[src/rtl/uart_tx_fifo.sv]
// Byte FIFO feeding an 8N1 UART serializer; define UART_TX_PARITY_EN for 8E1 framing.
// fsm_state exposes the serializer state encoding for observation.
module uart_tx_fifo #(
    parameter int CLKS_PER_BIT = 868,
    parameter int DEPTH_LOG2   = 4
) (
    input  logic        CLK_100MHz,
    input  logic        RESET,
    input  logic        LOAD,
    input  logic [15:0] IN,
    output logic        TX,
    output logic        TX_BUSY,
    output logic        TX_EMPTY,
    output logic        OVERFLOW,
    output logic [2:0]  fsm_state
);

    localparam int DEPTH = 1 << DEPTH_LOG2;
    localparam logic [DEPTH_LOG2:0] FULL_COUNT = (DEPTH_LOG2 + 1)'(DEPTH);
    localparam logic [15:0] BAUD_LAST = 16'(CLKS_PER_BIT - 1);

`ifdef UART_TX_PARITY_EN
    typedef enum logic [2:0] {IDLE, START, DATA, PARITY, STOP} state_t;
`else
    typedef enum logic [2:0] {IDLE, START, DATA, STOP} state_t;
`endif

    logic [7:0]            mem [DEPTH];
    logic [DEPTH_LOG2-1:0] wr_ptr;
    logic [DEPTH_LOG2-1:0] rd_ptr;
    logic [DEPTH_LOG2:0]   count;
    logic                  overflow;
    logic                  fifo_full;
    logic                  fifo_empty;
    logic                  wr_en;
    logic                  pop;

    state_t      state, state_n;
    logic [15:0] baud, baud_n;
    logic [2:0]  bit_idx, bit_idx_n;
    logic [7:0]  shift, shift_n;
    logic        tx_n;
    logic        baud_done;
    logic [7:0]  unused_in_hi;

    assign unused_in_hi = IN[15:8];

    // Write handshake: LOAD is a one-cycle request; it is accepted on that edge
    // only if TX_BUSY (full, from registered count) is low, otherwise dropped and OVERFLOW latches.
    assign fifo_full  = (count == FULL_COUNT);
    assign fifo_empty = (count == '0);
    assign wr_en      = LOAD && !fifo_full;

    assign TX_BUSY   = fifo_full;
    assign TX_EMPTY  = fifo_empty && (state == IDLE);
    assign OVERFLOW  = overflow;
    assign fsm_state = state;

    always_ff @(posedge CLK_100MHz) begin
        if (!RESET && wr_en) begin
            mem[wr_ptr] <= IN[7:0];
        end
    end

    always_ff @(posedge CLK_100MHz) begin
        if (RESET) begin
            wr_ptr   <= '0;
            rd_ptr   <= '0;
            count    <= '0;
            overflow <= 1'b0;
        end else begin
            if (wr_en) begin
                wr_ptr <= wr_ptr + 1'b1;
            end
            if (LOAD && fifo_full) begin
                overflow <= 1'b1;
            end
            if (pop) begin
                rd_ptr <= rd_ptr + 1'b1;
            end
            case ({wr_en, pop})
                2'b10:   count <= count + 1'b1;
                2'b01:   count <= count - 1'b1;
                default: count <= count;
            endcase
        end
    end

    assign baud_done = (baud == BAUD_LAST);

    // The shift register rotates, so after 8 data bits it holds the original
    // byte again and parity can be taken straight from it.
    always_comb begin
        state_n   = state;
        baud_n    = baud;
        bit_idx_n = bit_idx;
        shift_n   = shift;
        pop       = 1'b0;
        case (state)
            IDLE: begin
                if (!fifo_empty) begin
                    pop     = 1'b1;
                    shift_n = mem[rd_ptr];
                    baud_n  = '0;
                    state_n = START;
                end
            end
            START: begin
                if (baud_done) begin
                    baud_n    = '0;
                    bit_idx_n = '0;
                    state_n   = DATA;
                end else begin
                    baud_n = baud + 16'd1;
                end
            end
            DATA: begin
                if (baud_done) begin
                    baud_n  = '0;
                    shift_n = {shift[0], shift[7:1]};
                    if (bit_idx == 3'd7) begin
                        bit_idx_n = '0;
`ifdef UART_TX_PARITY_EN
                        state_n   = PARITY;
`else
                        state_n   = STOP;
`endif
                    end else begin
                        bit_idx_n = bit_idx + 3'd1;
                    end
                end else begin
                    baud_n = baud + 16'd1;
                end
            end
`ifdef UART_TX_PARITY_EN
            PARITY: begin
                if (baud_done) begin
                    baud_n  = '0;
                    state_n = STOP;
                end else begin
                    baud_n = baud + 16'd1;
                end
            end
`endif
            STOP: begin
                if (baud_done) begin
                    baud_n  = '0;
                    state_n = IDLE;
                end else begin
                    baud_n = baud + 16'd1;
                end
            end
            default: begin
                baud_n    = '0;
                bit_idx_n = '0;
                state_n   = IDLE;
            end
        endcase

        // Line level is derived from the next state so TX changes on the same edge as state.
        case (state_n)
            START:   tx_n = 1'b0;
            DATA:    tx_n = shift_n[0];
`ifdef UART_TX_PARITY_EN
            PARITY:  tx_n = ^shift_n;
`endif
            default: tx_n = 1'b1;
        endcase
    end

    always_ff @(posedge CLK_100MHz) begin
        if (RESET) begin
            state   <= IDLE;
            baud    <= '0;
            bit_idx <= '0;
            shift   <= '0;
            TX      <= 1'b1;
        end else begin
            state   <= state_n;
            baud    <= baud_n;
            bit_idx <= bit_idx_n;
            shift   <= shift_n;
            TX      <= tx_n;
        end
    end

endmodule

[config.mk]
export PLATFORM = ihp-sg13g2
export DESIGN_NAME = uart_tx_fifo
export DESIGN_NICKNAME = d
export VERILOG_FILES = /design/src/rtl/uart_tx_fifo.sv
export SDC_FILE = /design/constraint.sdc
export NUM_CORES = 1
export LEC_CHECK = 0
export ABC_AREA = 1
export BUFFER_PORTS_ARGS = -buffer_cell sg13g2_buf_1
export CORE_MARGIN = 25
export CORE_UTILIZATION = 45
export DETAILED_ROUTE_END_ITERATION = 12
export GPL_ROUTABILITY_DRIVEN = 0
export GPL_TIMING_DRIVEN = 0
export PLACE_DENSITY = 0.66
export SLEW_MARGIN = 20
export SYNTH_ARGS = -nofsm -noshare
export SYNTH_HDL_FRONTEND = slang
export SYNTH_SLANG_ARGS = --single-unit
[constraint.sdc]
create_clock -name CLK_100MHz -period 1.2 [get_ports CLK_100MHz]
set_input_delay 0.18 -clock CLK_100MHz [delete_from_list [all_inputs] [get_ports CLK_100MHz]]
set_output_delay 0.18 -clock CLK_100MHz [all_outputs]
set_load 0.01 [all_outputs]
# After elaboration in Yosys (flattened, before gate mapping)
# Memories as Yosys holds them, arrays and structs flattened. A register that Yosys moved wholly into a read port is not among the register bits.
# Cells that the tools add are included.
[word_totals]
reg_bits = 45
ram_bits = 128
input_bits = 19
out_inout_bits = 7
word_cells = 69
mem_count = 1
[memory_table]
columns = ["memory", "words", "width", "rd", "rd_ports_with_merged_regs", "wr", "line", "source"]
rows = [
  ["mem", 16, 8, 1, 1, 1, "28", "logic [7:0] mem [DEPTH];"],
]
[op_classes]
n_addsub = 6
n_eq_ne = 13
mux = 24
bitwise_logic = 1
reduce_logical = 14
[ops]
columns = ["operator", "count"]
rows = [
  ["16-bit 2-to-1 mux", 2],
  ["16-bit case mux with 2 select lines", 1],
  ["3-bit 2-to-1 mux", 8],
  ["16-bit by 1-bit adder with 16-bit output, second input constant", 1],
  ["16-bit by 10-bit equality test with 1-bit output, second input constant", 1],
  ["8-bit 2-to-1 mux", 2],
  ["8-bit case mux with 2 select lines", 1],
  ["3-bit case mux with 4 select lines", 1],
  ["5-bit case mux with 2 select lines", 1],
  ["3-bit by 2-bit equality test with 1-bit output, second input constant", 3],
  ["3-bit case mux with 3 select lines", 1],
  ["4-bit by 1-bit adder with 4-bit output, second input constant", 2],
  ["4-bit 2-to-1 mux", 2],
  ["3-bit by 1-bit equality test with 1-bit output, second input constant", 2],
  ["2-bit inequality test, second input constant", 3],
  ["3-bit AND reduction", 2],
  ["5-bit by 1-bit adder with 5-bit output, second input constant", 1],
  ["5-bit equality test, second input constant", 1],
  ["5-bit zero test", 1],
  ["5-bit by 1-bit subtractor with 5-bit output, second input constant", 1],
  ["1-bit logical AND", 4],
  ["1-bit 2-to-1 mux", 4],
  ["2-bit nonzero test", 2],
  ["3-bit by 1-bit adder with 3-bit output, second input constant", 1],
  ["9 further kinds", 10],
]

# Longest topological paths before layout
# Gate-level depths: netlist (run 1).
[logic_depth]
word_depth = 6
depth_mapped = 12
ltp_nobuf = 12

# Worst setup path before layout (run 1)
# No wires, ideal clock.
[synth_path]
path_kind = "reg-to-reg"
start = "register state[0] (netlist: fsm_state[0])"
end = "register baud[15]"
setup_time_ps = 120
arrival_time_ps = 1181
required_time_ps = 1080
setup_slack_ps = -101
stages_incl_launch_ff = 11
period_less_slack_ps = 1301
path_cell_list = "dfrbpq_1 > buf_8 > nor2_2 > inv_4 > nand4_1 > nor3_2 > nand3_1 > nor3_2 > nand2_2 > nand2_2 > nor2b_2"
[synth_via]
elab_chain_cells = 3
[synth_rtl]
columns = ["element", "line", "source"]
rows = [
  ["start, declared", "38", "state_t state, state_n;"],
  ["start signal, assigned", "179", "state <= state_n;"],
  ["3-bit by 2-bit equality test with 1-bit output or 3-bit by 1-bit equality test with 1-bit output (tied branches)", "99", "case (state)"],
  ["3-bit OR reduction (no source line)", "--", ""],
  ["16-bit case mux with 2 select lines", "99", ""],
  ["end signal, assigned", "180", "baud <= baud_n;"],
  ["end, declared", "39", "logic [15:0] baud, baud_n;"],
]
# Parallel ways exist; a longest one is shown, timed or not.
# A chain may end at the register's enable or synchronous reset.

# Worst setup path after layout (run 1)
[layout_path]
start = "register baud[1]"
end = "register baud[15]"
[layout_via]
elab_chain_cells = 3
[layout_rtl]
columns = ["element", "line"]
rows = [
  ["16-bit by 1-bit adder with 16-bit output or 16-bit by 10-bit equality test with 1-bit output (tied branches)", "--"],
  ["16-bit 2-to-1 mux (*)", "109, 118, 146"],
  ["16-bit case mux with 2 select lines (*)", "99"],
]
# Mark *: on every way between the ends. The rest lies on a longest branch, timed or not.

==> results of run 1 <==
==> worst min-delay path: cells and delay by family <==
family                 cells  cell delay (ps)
AOI/OAI and AO/OA          1               80
and+or+nand+nor            1               30
buffers and inverters      1               70
==> how the worst max path moves through the flow <==
stage                             to  slack [ps]
2_1_floorplan  baud[15]$_SDFFE_PP0P_         -70
3_3_place_gp   shift[5]$_SDFFE_PP0P_        -470
3_5_place_dp     mem[4][7]$_DFFE_PP_        -640
4_1_cts          mem[5][6]$_DFFE_PP_        -120
5_1_grt        shift[4]$_SDFFE_PP0P_        -270
6_report       baud[15]$_SDFFE_PP0P_        -170
==> cells in the final DEF, fill, tap and decap left out, drive strengths merged <==
cell type,synthesis,final
buf,58,292
o21ai,205,205
nand2,200,200
tiehi,1,176
dfrbpq,176,176
inv,110,126
a21oi,99,99
nand3,64,64
nor2,30,30
nor3,20,20
nor2b,11,11
a22oi,8,8
nand2b,5,5
a21o,3,3
a221oi,3,3
nor4,2,2
xnor2,2,2
xor2,2,2
nand4,1,1
tielo,1,1
==> cell usage after synthesis (all sizes together) <==
cell type / n / area share (%)
o21ai: 205 / 12
nand2: 200 / 9.9
dfrbpq: 176 / 56
inv: 110 / 3.9
a21oi: 99 / 5.8
nand3: 64 / 3.7
buf: 58 / 3.6
nor2: 30 / 1.5
nor3: 20 / 1.4
nor2b: 11 / 0.69
a22oi: 8 / 0.56
nand2b: 5 / 0.29
a21o: 3 / 0.25
a221oi: 3 / 0.28
nor4: 2 / 0.14
xnor2: 2 / 0.19
xor2: 2 / 0.19
nand4: 1 / 0.070
tiehi: 1 / 0.047
tielo: 1 / 0.047
==> cells by family (layout without fill, tap and decap cells) <==
kind of cell,after synthesis,in the layout,share of synthesized area [%]
and+or+nand+nor,333,333,17.7
AOI/OAI and AO/OA,318,318,18.8
DFF,176,176,55.5
buffers and inverters,168,418,7.47
xor gates and xnor gates,4,4,0.374
other,2,177,0.0935
==> report_power, final <==
part / switching, mW / internal (mW)
combinational: 2.61 / 1.75
clock: 1.96 / 4.00
sequential: 0.309 / 9.06
==> state kept, by name, summed over array words and instances (netlist names), 2 cells and up, named ones only <==
signal,flops
baud,16
bit_idx,3
count,5
fsm_state,2
mem,128
rd_ptr,4
shift,8
wr_ptr,4
==> routing by layer <==
layer	GRT usage (%)	wire, µm	up-vias
Metal5	0	91	-
Metal4	0.568	2490	13
Metal3	15.1	17300	317
Metal2	21.2	17800	3684
Metal1	-	-	4143
==> metrics by stage <==
stage	instances	setup TNS (ps)
3_5_place_dp	1246	-71380
5_1_grt	1426	-24600
2_1_floorplan	1176	-201
6_report	1426	-9280
3_3_place_gp	1191	-53430
4_1_cts	1418	-12110
==> cell type report <==
cell class	instances	share of cell area, %
inverters	110	2.98
plain buffers	55	3.56
clock buffers	49	6.95
repair buffers	188	12.4
clock inverters	16	0.403
tie cells	177	5.94
flip-flops and latches	176	40.0
multi-input cells	655	27.8
==> what timing repair did <==
| item | 4_1_cts | 5_1_grt |
|---|---|---|
| resized for setup | 253 | 67 |
| pin swaps | 49 | 44 |
| setup endpoints to repair | 168 | 167 |
| setup buffers | 115 | 35 |
==> impl_metrics.csv, run 1 <==
group,metric,value,unit
status,status,"finished, violations left",
status,violations,"fanout limit, setup timing",
timing,tightestPinTransition,427,ps
worst_setup_path,criticalPathCategory,"register to register",
worst_setup_path,r2r_slack,-170,ps
global_routing,grt_start_max_net_pins,17,
global_routing,gr-usage-all-layers,9.04,%
place,hpwl,26400,µm
global_routing,grt_first_pass_wirelength,57000,µm
cells_and_area,finish.utilization,64.3,%
synth,ys_warn_count,1,
worst_setup_path,crit_path_max_incr_delay,190,ps
cells_and_area,drive_gt1_share,20.5,%
worst_setup_path,path_max_fanout,3,
cells_and_area,seqCellArea,8650,µm²
synth,syn_area,15500,µm²
synth,synth.avg_cell_area,15.5,µm²
cells_and_area,nFillCells,1630,
drt,drt_iter0_drc,614,
clocking,cts_root_buffer,"buf_8",
place,placed_cell_area,17300,µm²
cells_and_area,multi_input_area,6010,µm²
worst_setup_path,rr_worst_depth,10,
floorplanning,start_util,46.2,%
clocking,htree_levels,5,
drt,avgViaCountPerCell,5.72,
floorplanning,io_pins,26,
timing,fin_crit_sh,114,%
timing,drv_fanout,1,
floorplanning,die_w,236,µm
run,cap_violations,0,
place,port_buffers,15,
drt,vias,8157,
clocking,cts_buffer_depth,3,
floorplanning,core_area,33600,µm²
cells_and_area,syn_to_final_growth,39.3,%
clocking,cts_tree,"done",
worst_setup_path,crit_path_start_kind,"register",
clocking,cts_buffers,49,
clocking,clock_latency,380,ps
global_routing,grt_pass1_vias,8234,
worst_setup_path,cp_slowest_cell,"dfrbpq_2",
worst_setup_path,crit_required,1450,ps
worst_setup_path,cp_cell_sequence,"nand2_2 -> nor3_2 -> nand4_1 -> buf_2 -> nor3_2 -> nand3_1 -> nor3_2 -> nand2_2 -> nand2_2 -> nor2b_2",
worst_setup_path,worstPathArrival,1620,ps
hold_path,hold_end,"OVERFLOW$_SDFFE_PP0P_",
power_and_ir_drop,ir_drop,0.0213,V
timing,drv_slew,0,
global_routing,overflow,0,
clocking,hold_buffers,0,
floorplanning,row_count,48,
power_and_ir_drop,total_power,19.7,mW
worst_setup_path,worst-path-buf-inv,1,
timing,finalWorstSetupSlack,-165,ps
timing,rsz0062_at_grt,"true",
worst_setup_path,timing.rr.start,"baud[1]$_SDFFE_PP0P_",
timing,holdWs,28.8,ps
worst_setup_path,path_depth,10,
drt,firstDrtPassIters,4,
worst_setup_path,endpoint_kind,"register",
cells_and_area,fin_area,21600,µm²
synth,syn_inst,1001,
synth,synth_cell_type_count,28,
timing,fin_skew,10.2,ps
hold_path,whs_path_depth,3,
cells_and_area,final_nets,1431,
floorplanning,dieArea,55600,µm²
hold_path,worstHoldStart,"LOAD",
clocking,path_clk_slew,30,ps
place,pre_cts_ws,-643,ps
drt,ant_nets,0,
cells_and_area,num_antenna_cells,0,
timing,fmax,0.732,GHz
synth,synth-seq-cells,176,
timing,min_period,1370,ps
timing,setup_viol,148,
global_routing,antenna_found_initial,0,
hold_path,holdCritPathClass,"input pin to register",
worst_setup_path,r2r-end,"baud[15]$_SDFFE_PP0P_",
floorplanning,die-height,236,µm
power_and_ir_drop,powerDensity,910,nW/µm²
timing,finalHoldViolCount,0,
worst_setup_path,worstSetupStartpoint,"baud[1]$_SDFFE_PP0P_",
synth,synth-seq-area-share,55.5,%
clocking,cts.sinks,176,
drt,drc,0,
drt,wirelength,37700,µm
drt,post_drt_wl_per_cell,26.4,µm
power_and_ir_drop,power.leakage,915,nW
worst_setup_path,cpLargestDelayFamily,"simple AND/OR/NAND/NOR gates",
timing,max_slew_margin,83.0,%
floorplanning,n_tap_cell,0,
Note: power is estimated with default switching activity, not from simulation.
==> inputs of run 2 (changes only) <==
Settings changed: CTS_BUF_LIST set to sg13g2_buf_4, PLACE_DENSITY 0.66 to not set.
Clock period 1.2 ns to 1.7 ns, I/O delays scaled along.
==> impl_metrics.csv, run 2 (synthesis results as in run 1) <==
group,metric,value,unit
power_and_ir_drop,power_frac_comb,21.0,%
drt,metal2_length,16100,µm
timing,fmax,0.633,GHz
cells_and_area,syn_to_final_growth,18.4,%
status,violations,"fanout limit",
floorplanning,core_area,33600,µm²
global_routing,grt_pass1_vias,7588,
worst_setup_path,crit_required,1970,ps
worst_setup_path,path_max_fanout,8,
drt,route.metal3.wl,16800,µm
floorplanning,die_w,236,µm
power_and_ir_drop,switching_power,2.82,mW
drt,wirelength,34400,µm
global_routing,overflow,0,
drt,avgViaCountPerCell,5.72,
power_and_ir_drop,pwr-share-clk,19.7,%
cells_and_area,fin_area,18400,µm²
drt,post_drt_wl_per_cell,25.9,µm
worst_setup_path,criticalPathCategory,"register to register",
place,hpwl,26300,µm
drt,drt_iter0_drc,487,
timing,drv_fanout,1,
cells_and_area,num_antenna_cells,0,
cells_and_area,final_cell_mix,"o21ai_1, tiehi, nand2_1",
worst_setup_path,crit_path_start_kind,"register",
global_routing,grt_first_pass_wirelength,52400,µm
timing,setup_viol,0,
floorplanning,dieArea,55600,µm²
power_and_ir_drop,p_seq_share,59.3,%
cells_and_area,drive_gt1_share,10.5,%
floorplanning,io_pins,26,
place,port_buffers,15,
clocking,cts_root_buffer,"buf_4",
global_routing,gr-usage-all-layers,8.33,%
power_and_ir_drop,powerDensity,598,nW/µm²
run,cap_violations,0,
timing,tightestPinTransition,411,ps
status,status,"finished, violations left",
cells_and_area,largest_register_ffs,128,
cells_and_area,final_cells,1327,
cells_and_area,top_register,"mem",
hold_path,holdCritPathClass,"input pin to register",
floorplanning,n_tap_cell,0,
global_routing,grt_start_max_net_pins,17,
timing,finalHoldViolCount,0,
cells_and_area,final_common_cell,"o21ai_1",
timing,drv_slew,0,
floorplanning,die-height,236,µm
floorplanning,row_count,48,
clocking,htree_levels,5,
place,dp_cells,1246,
drt,vias,7584,
worst_setup_path,endpoint_kind,"register",
drt,metal4WireLength,1520,µm
power_and_ir_drop,power.internal,8.17,mW
drt,ant_nets,0,
clocking,cts_tree,"done",
power_and_ir_drop,power.leakage,1020,nW
drt,firstDrtPassIters,5,
timing,fin_skew,16.1,ps
clocking,hold_buffers,0,
cells_and_area,final_nets,1332,
clocking,path_clk_slew,40,ps
worst_setup_path,worstPathArrival,1850,ps
clocking,clock_latency,410,ps
power_and_ir_drop,ir_drop,0.0119,V
timing,max_slew_margin,83.6,%
place,placed_cell_area,17300,µm²
timing,min_period,1580,ps
cells_and_area,reg.largest.list,"mem: 128 flops, baud: 16 flops, shift: 8 flops",
global_routing,antenna_found_initial,0,
clocking,cts_buffer_depth,3,
drt,drc,0,
clocking,cts_buffers,49,
timing,fin_crit_sh,93.0,%
timing,rsz0062_at_grt,"true",
power_and_ir_drop,switching_share,25.7,%
clocking,cts.sinks,176,
floorplanning,start_util,46.2,%
## run 2: cell types whose count changed in the layout (fill, tap and decap cells not counted), moves of 10 or more
cell and delta:
a21oi_1 +10, a21oi_2 -10, buf_1 -27, buf_16 -32, buf_2 -12, buf_4 +59, buf_8 -87, dfrbpq_1 +11
dfrbpq_2 -11, inv_1 +14, inv_2 -12, nand2_1 +30, nand2_2 -30
## run 2: what timing repair did
item	in CTS	in global routing
endpoints found under the setup margin	122	101
cloned	0	0
setup buffers	5	12
resized for setup	9	26
pin swaps	5	6
## run 2: per-layer routing
metal	share of wire (%)	global-route usage, %	up-vias
Metal1	-	-	3928
Metal2	47	19.0	3436
Metal3	49	14.6	216
Metal4	4.4	0.166	4
Metal5	0.026	0	-
## run 2: final cells by class
class / count / area, µm²
inverter: 110 / 604
buffer: 57 / 550
multi-input combinational: 655 / 5780
timing repair buffer: 87 / 746
clock inverter: 16 / 87.1
sequential: 176 / 8630
clock buffer: 49 / 711
tie: 177 / 1280
fill: 1936 / 15200
## run 2: critical path: stages (launching register included)
cell and delay [ps]:
dfrbpq_2 240, buf_1 120, buf_2 140, buf_1 130, buf_2 160, a21oi_1 140
o21ai_1 80, nand3_1 90, nand3_1 90, nand3_1 140, a21oi_1 110
## run 2: final timing paths
kind / to / slack, ps / cells after the start / start
max reg2reg: shift[6]$_SDFFE_PP0P_ / 120 / 10 / register
min reg2reg: OVERFLOW$_SDFFE_PP0P_ / 290 / 2 / OVERFLOW$_SDFFE_PP0P_
min: OVERFLOW$_SDFFE_PP0P_ / 80 / 3 / LOAD
max: shift[6]$_SDFFE_PP0P_ / 120 / 10 / register
## run 2: stage by stage
stage | total power, mW | utilization [%] | setup WS [ps] | hold slack, ps | setup TNS, ps
floorplan | 7.97 | - | 399 | 257 | 0
global placement | 8.65 | 50.3 | -44.9 | 272 | -1700
detailed placement | 8.77 | 51.5 | -203 | 276 | -14320
CTS | 10.9 | 54.2 | 18.3 | 57.1 | 0
global route | 11.5 | 54.7 | -8.62 | 60.8 | -16.5
finish | 11.0 | 54.7 | 120 | 77.1 | 0
## run 2: power by group through the flow
stage               Combinational (mW)  Sequential (mW)  Clock (mW)
CTS                               2.22             6.51        2.19
global route                      2.57             6.55        2.38
global placement                  2.08             6.57           0
detailed placement                2.18             6.59           0
finish                            2.31             6.52        2.17
floorplan                         1.44             6.53           0
==> inputs of run 3 (changes only) <==
Clock period 1.7 ns to 1.6 ns, I/O delays scaled along.
==> impl_metrics.csv, run 3 (synthesis results as in run 1) <==
group,metric,value,unit
worst_setup_path,rr_worst_depth,10,
worst_setup_path,worst-path-buf-inv,4,
global_routing,overflow,0,
worst_setup_path,path_max_fanout,8,
timing,tightestPinTransition,431,ps
drt,ant_nets,0,
cells_and_area,largest_register_ffs,128,
drt,drt_iter0_drc,441,
place,port_buffers,15,
power_and_ir_drop,p_seq_share,59.1,%
place,hpwl,26300,µm
cells_and_area,top_register,"mem",
global_routing,grt_pass1_vias,7593,
hold_path,whs_path_depth,3,
drt,vias,7700,
timing,drv_fanout,1,
worst_setup_path,crit_required,1870,ps
worst_setup_path,cp_cell_sequence,"buf_2 -> buf_4 -> buf_1 -> buf_4 -> a21oi_1 -> o21ai_1 -> nand3_1 -> nand3_1 -> nand3_1 -> a21oi_1",
cells_and_area,reg.largest.list,"mem: 128 flops, baud: 16 flops, shift: 8 flops",
worst_setup_path,worstPathArrival,1750,ps
place,dp_cells,1246,
power_and_ir_drop,powerDensity,627,nW/µm²
status,violations,"fanout limit",
timing,holdWs,60.4,ps
timing,min_period,1480,ps
clocking,clock_latency,410,ps
cells_and_area,final_cell_mix,"o21ai_1, tiehi, nand2_1",
timing,setup_tns,0,ps
timing,fmax,0.675,GHz
worst_setup_path,worst_path_most_repeated_cell,"nand3_1",
status,status,"finished, violations left",
global_routing,grt_first_pass_wirelength,52500,µm
hold_path,holdCritPathClass,"input pin to register",
floorplanning,io_pins,26,
timing,finalWorstSetupSlack,120,ps
cells_and_area,final_common_cell,"o21ai_1",
timing,drv_slew,0,
power_and_ir_drop,power.internal,8.71,mW
timing,finalHoldViolCount,0,
clocking,cts_root_buffer,"buf_4",
power_and_ir_drop,pwr-share-clk,19.6,%
cells_and_area,final_cells,1360,
global_routing,gr-usage-all-layers,8.35,%
cells_and_area,drive_gt1_share,11.1,%
floorplanning,row_count,48,
timing,setup_viol,0,
clocking,cts_buffers,49,
worst_setup_path,crit_path_max_incr_delay,250,ps
cells_and_area,final_nets,1365,
global_routing,antenna_found_initial,0,
clocking,cts_buffer_depth,3,
clocking,hold_buffers,0,
power_and_ir_drop,power.leakage,1000,nW
clocking,htree_levels,5,
worst_setup_path,cp_slowest_cell,"dfrbpq_1",
worst_setup_path,path_depth,10,
cells_and_area,num_antenna_cells,0,
worst_setup_path,endpoint_kind,"register",
drt,wirelength,34800,µm
global_routing,metal2_usage,19.0,%
clocking,cts_tree,"done",
floorplanning,core_area,33600,µm²
global_routing,grt.busiest_layer,"Metal2",
floorplanning,die-height,236,µm
power_and_ir_drop,switching_power,3.02,mW
drt,avgViaCountPerCell,5.66,
clocking,cts.sinks,176,
timing,fin_crit_sh,92.5,%
run,cap_violations,0,
worst_setup_path,crit_path_start_kind,"register",
global_routing,grt_start_max_net_pins,17,
drt,post_drt_wl_per_cell,25.6,µm
timing,fin_skew,15.4,ps
clocking,path_clk_slew,40,ps
floorplanning,start_util,46.2,%
power_and_ir_drop,ir_drop,0.0127,V
drt,drc,0,
worst_setup_path,cpLargestDelayFamily,"buffers and inverters",
global_routing,grtUsagemetal4,0.166,%
floorplanning,n_tap_cell,0,
power_and_ir_drop,switching_share,25.7,%
drt,firstDrtPassIters,5,
floorplanning,die_w,236,µm
timing,max_slew_margin,82.8,%
global_routing,grt_use_metal3,14.6,%
worst_setup_path,criticalPathCategory,"register to register",
floorplanning,dieArea,55600,µm²
power_and_ir_drop,power_frac_comb,21.2,%
place,pre_cts_ws,-303,ps
cells_and_area,syn_to_final_growth,20.5,%
## run 3: changes by cell type in the layout (fill, tap and decap cells not counted), sizes merged
cell	previous run	this run
buf	193	226
## run 3: power groups by stage
stage,registers [mW],clock network (mW),logic (mW)
after detailed placement,7.00,0,2.32
final,6.94,2.30,2.49
after global routing,6.97,2.53,2.76
after global placement,6.98,0,2.21
after floorplan,6.94,0,1.53
after CTS,6.92,2.32,2.36
## run 3: stage by stage
| stage | total power, mW | area [µm²] | utilization, % |
|---|---|---|---|
| global placement | 9.19 | 16900 | 50.3 |
| CTS | 11.6 | 18300 | 54.4 |
| global route | 12.3 | 18700 | 55.7 |
| floorplan | 8.47 | 16800 | - |
| finish | 11.7 | 18700 | 55.7 |
| detailed placement | 9.32 | 17300 | 51.5 |
## run 3: cell type report
class | count | area (µm²)
fill | 1928 | 14900
sequential | 176 | 8630
multi-input combinational | 655 | 5790
tie | 177 | 1280
timing repair buffer | 121 | 1060
clock buffer | 49 | 711
inverter | 110 | 606
buffer | 56 | 550
clock inverter | 16 | 87.1
## run 3: worst paths after layout
check	start	endpoint	slack, ps
max	register	shift[5]$_SDFFE_PP0P_	120
min	LOAD	OVERFLOW$_SDFFE_PP0P_	60
min reg2reg	rd_ptr[3]$_SDFFE_PP0P_	register	290
max reg2reg	register	shift[5]$_SDFFE_PP0P_	120
## run 3: timing repair
item,4_1_cts,5_1_grt
setup endpoints to repair,132,105
pin swaps,7,12
setup buffers,8,43
gates resized for setup,25,32
## run 3: worst register-to-register path, stage by stage, from the launching register on
cell and delay [ps]:
dfrbpq_1 250, buf_2 120, buf_4 120, buf_1 120
buf_4 140, a21oi_1 50, o21ai_1 50, nand3_1 210
nand3_1 80, nand3_1 120, a21oi_1 90
## run 3: metal layers
layer / vias to the layer above / share of wire, % / wire [µm]
Metal1: 3994 / - / -
Metal2: 3471 / 48 / 16600
Metal3: 227 / 48 / 16700
Metal4: 8 / 4.0 / 1390
Metal5: - / 0.24 / 84
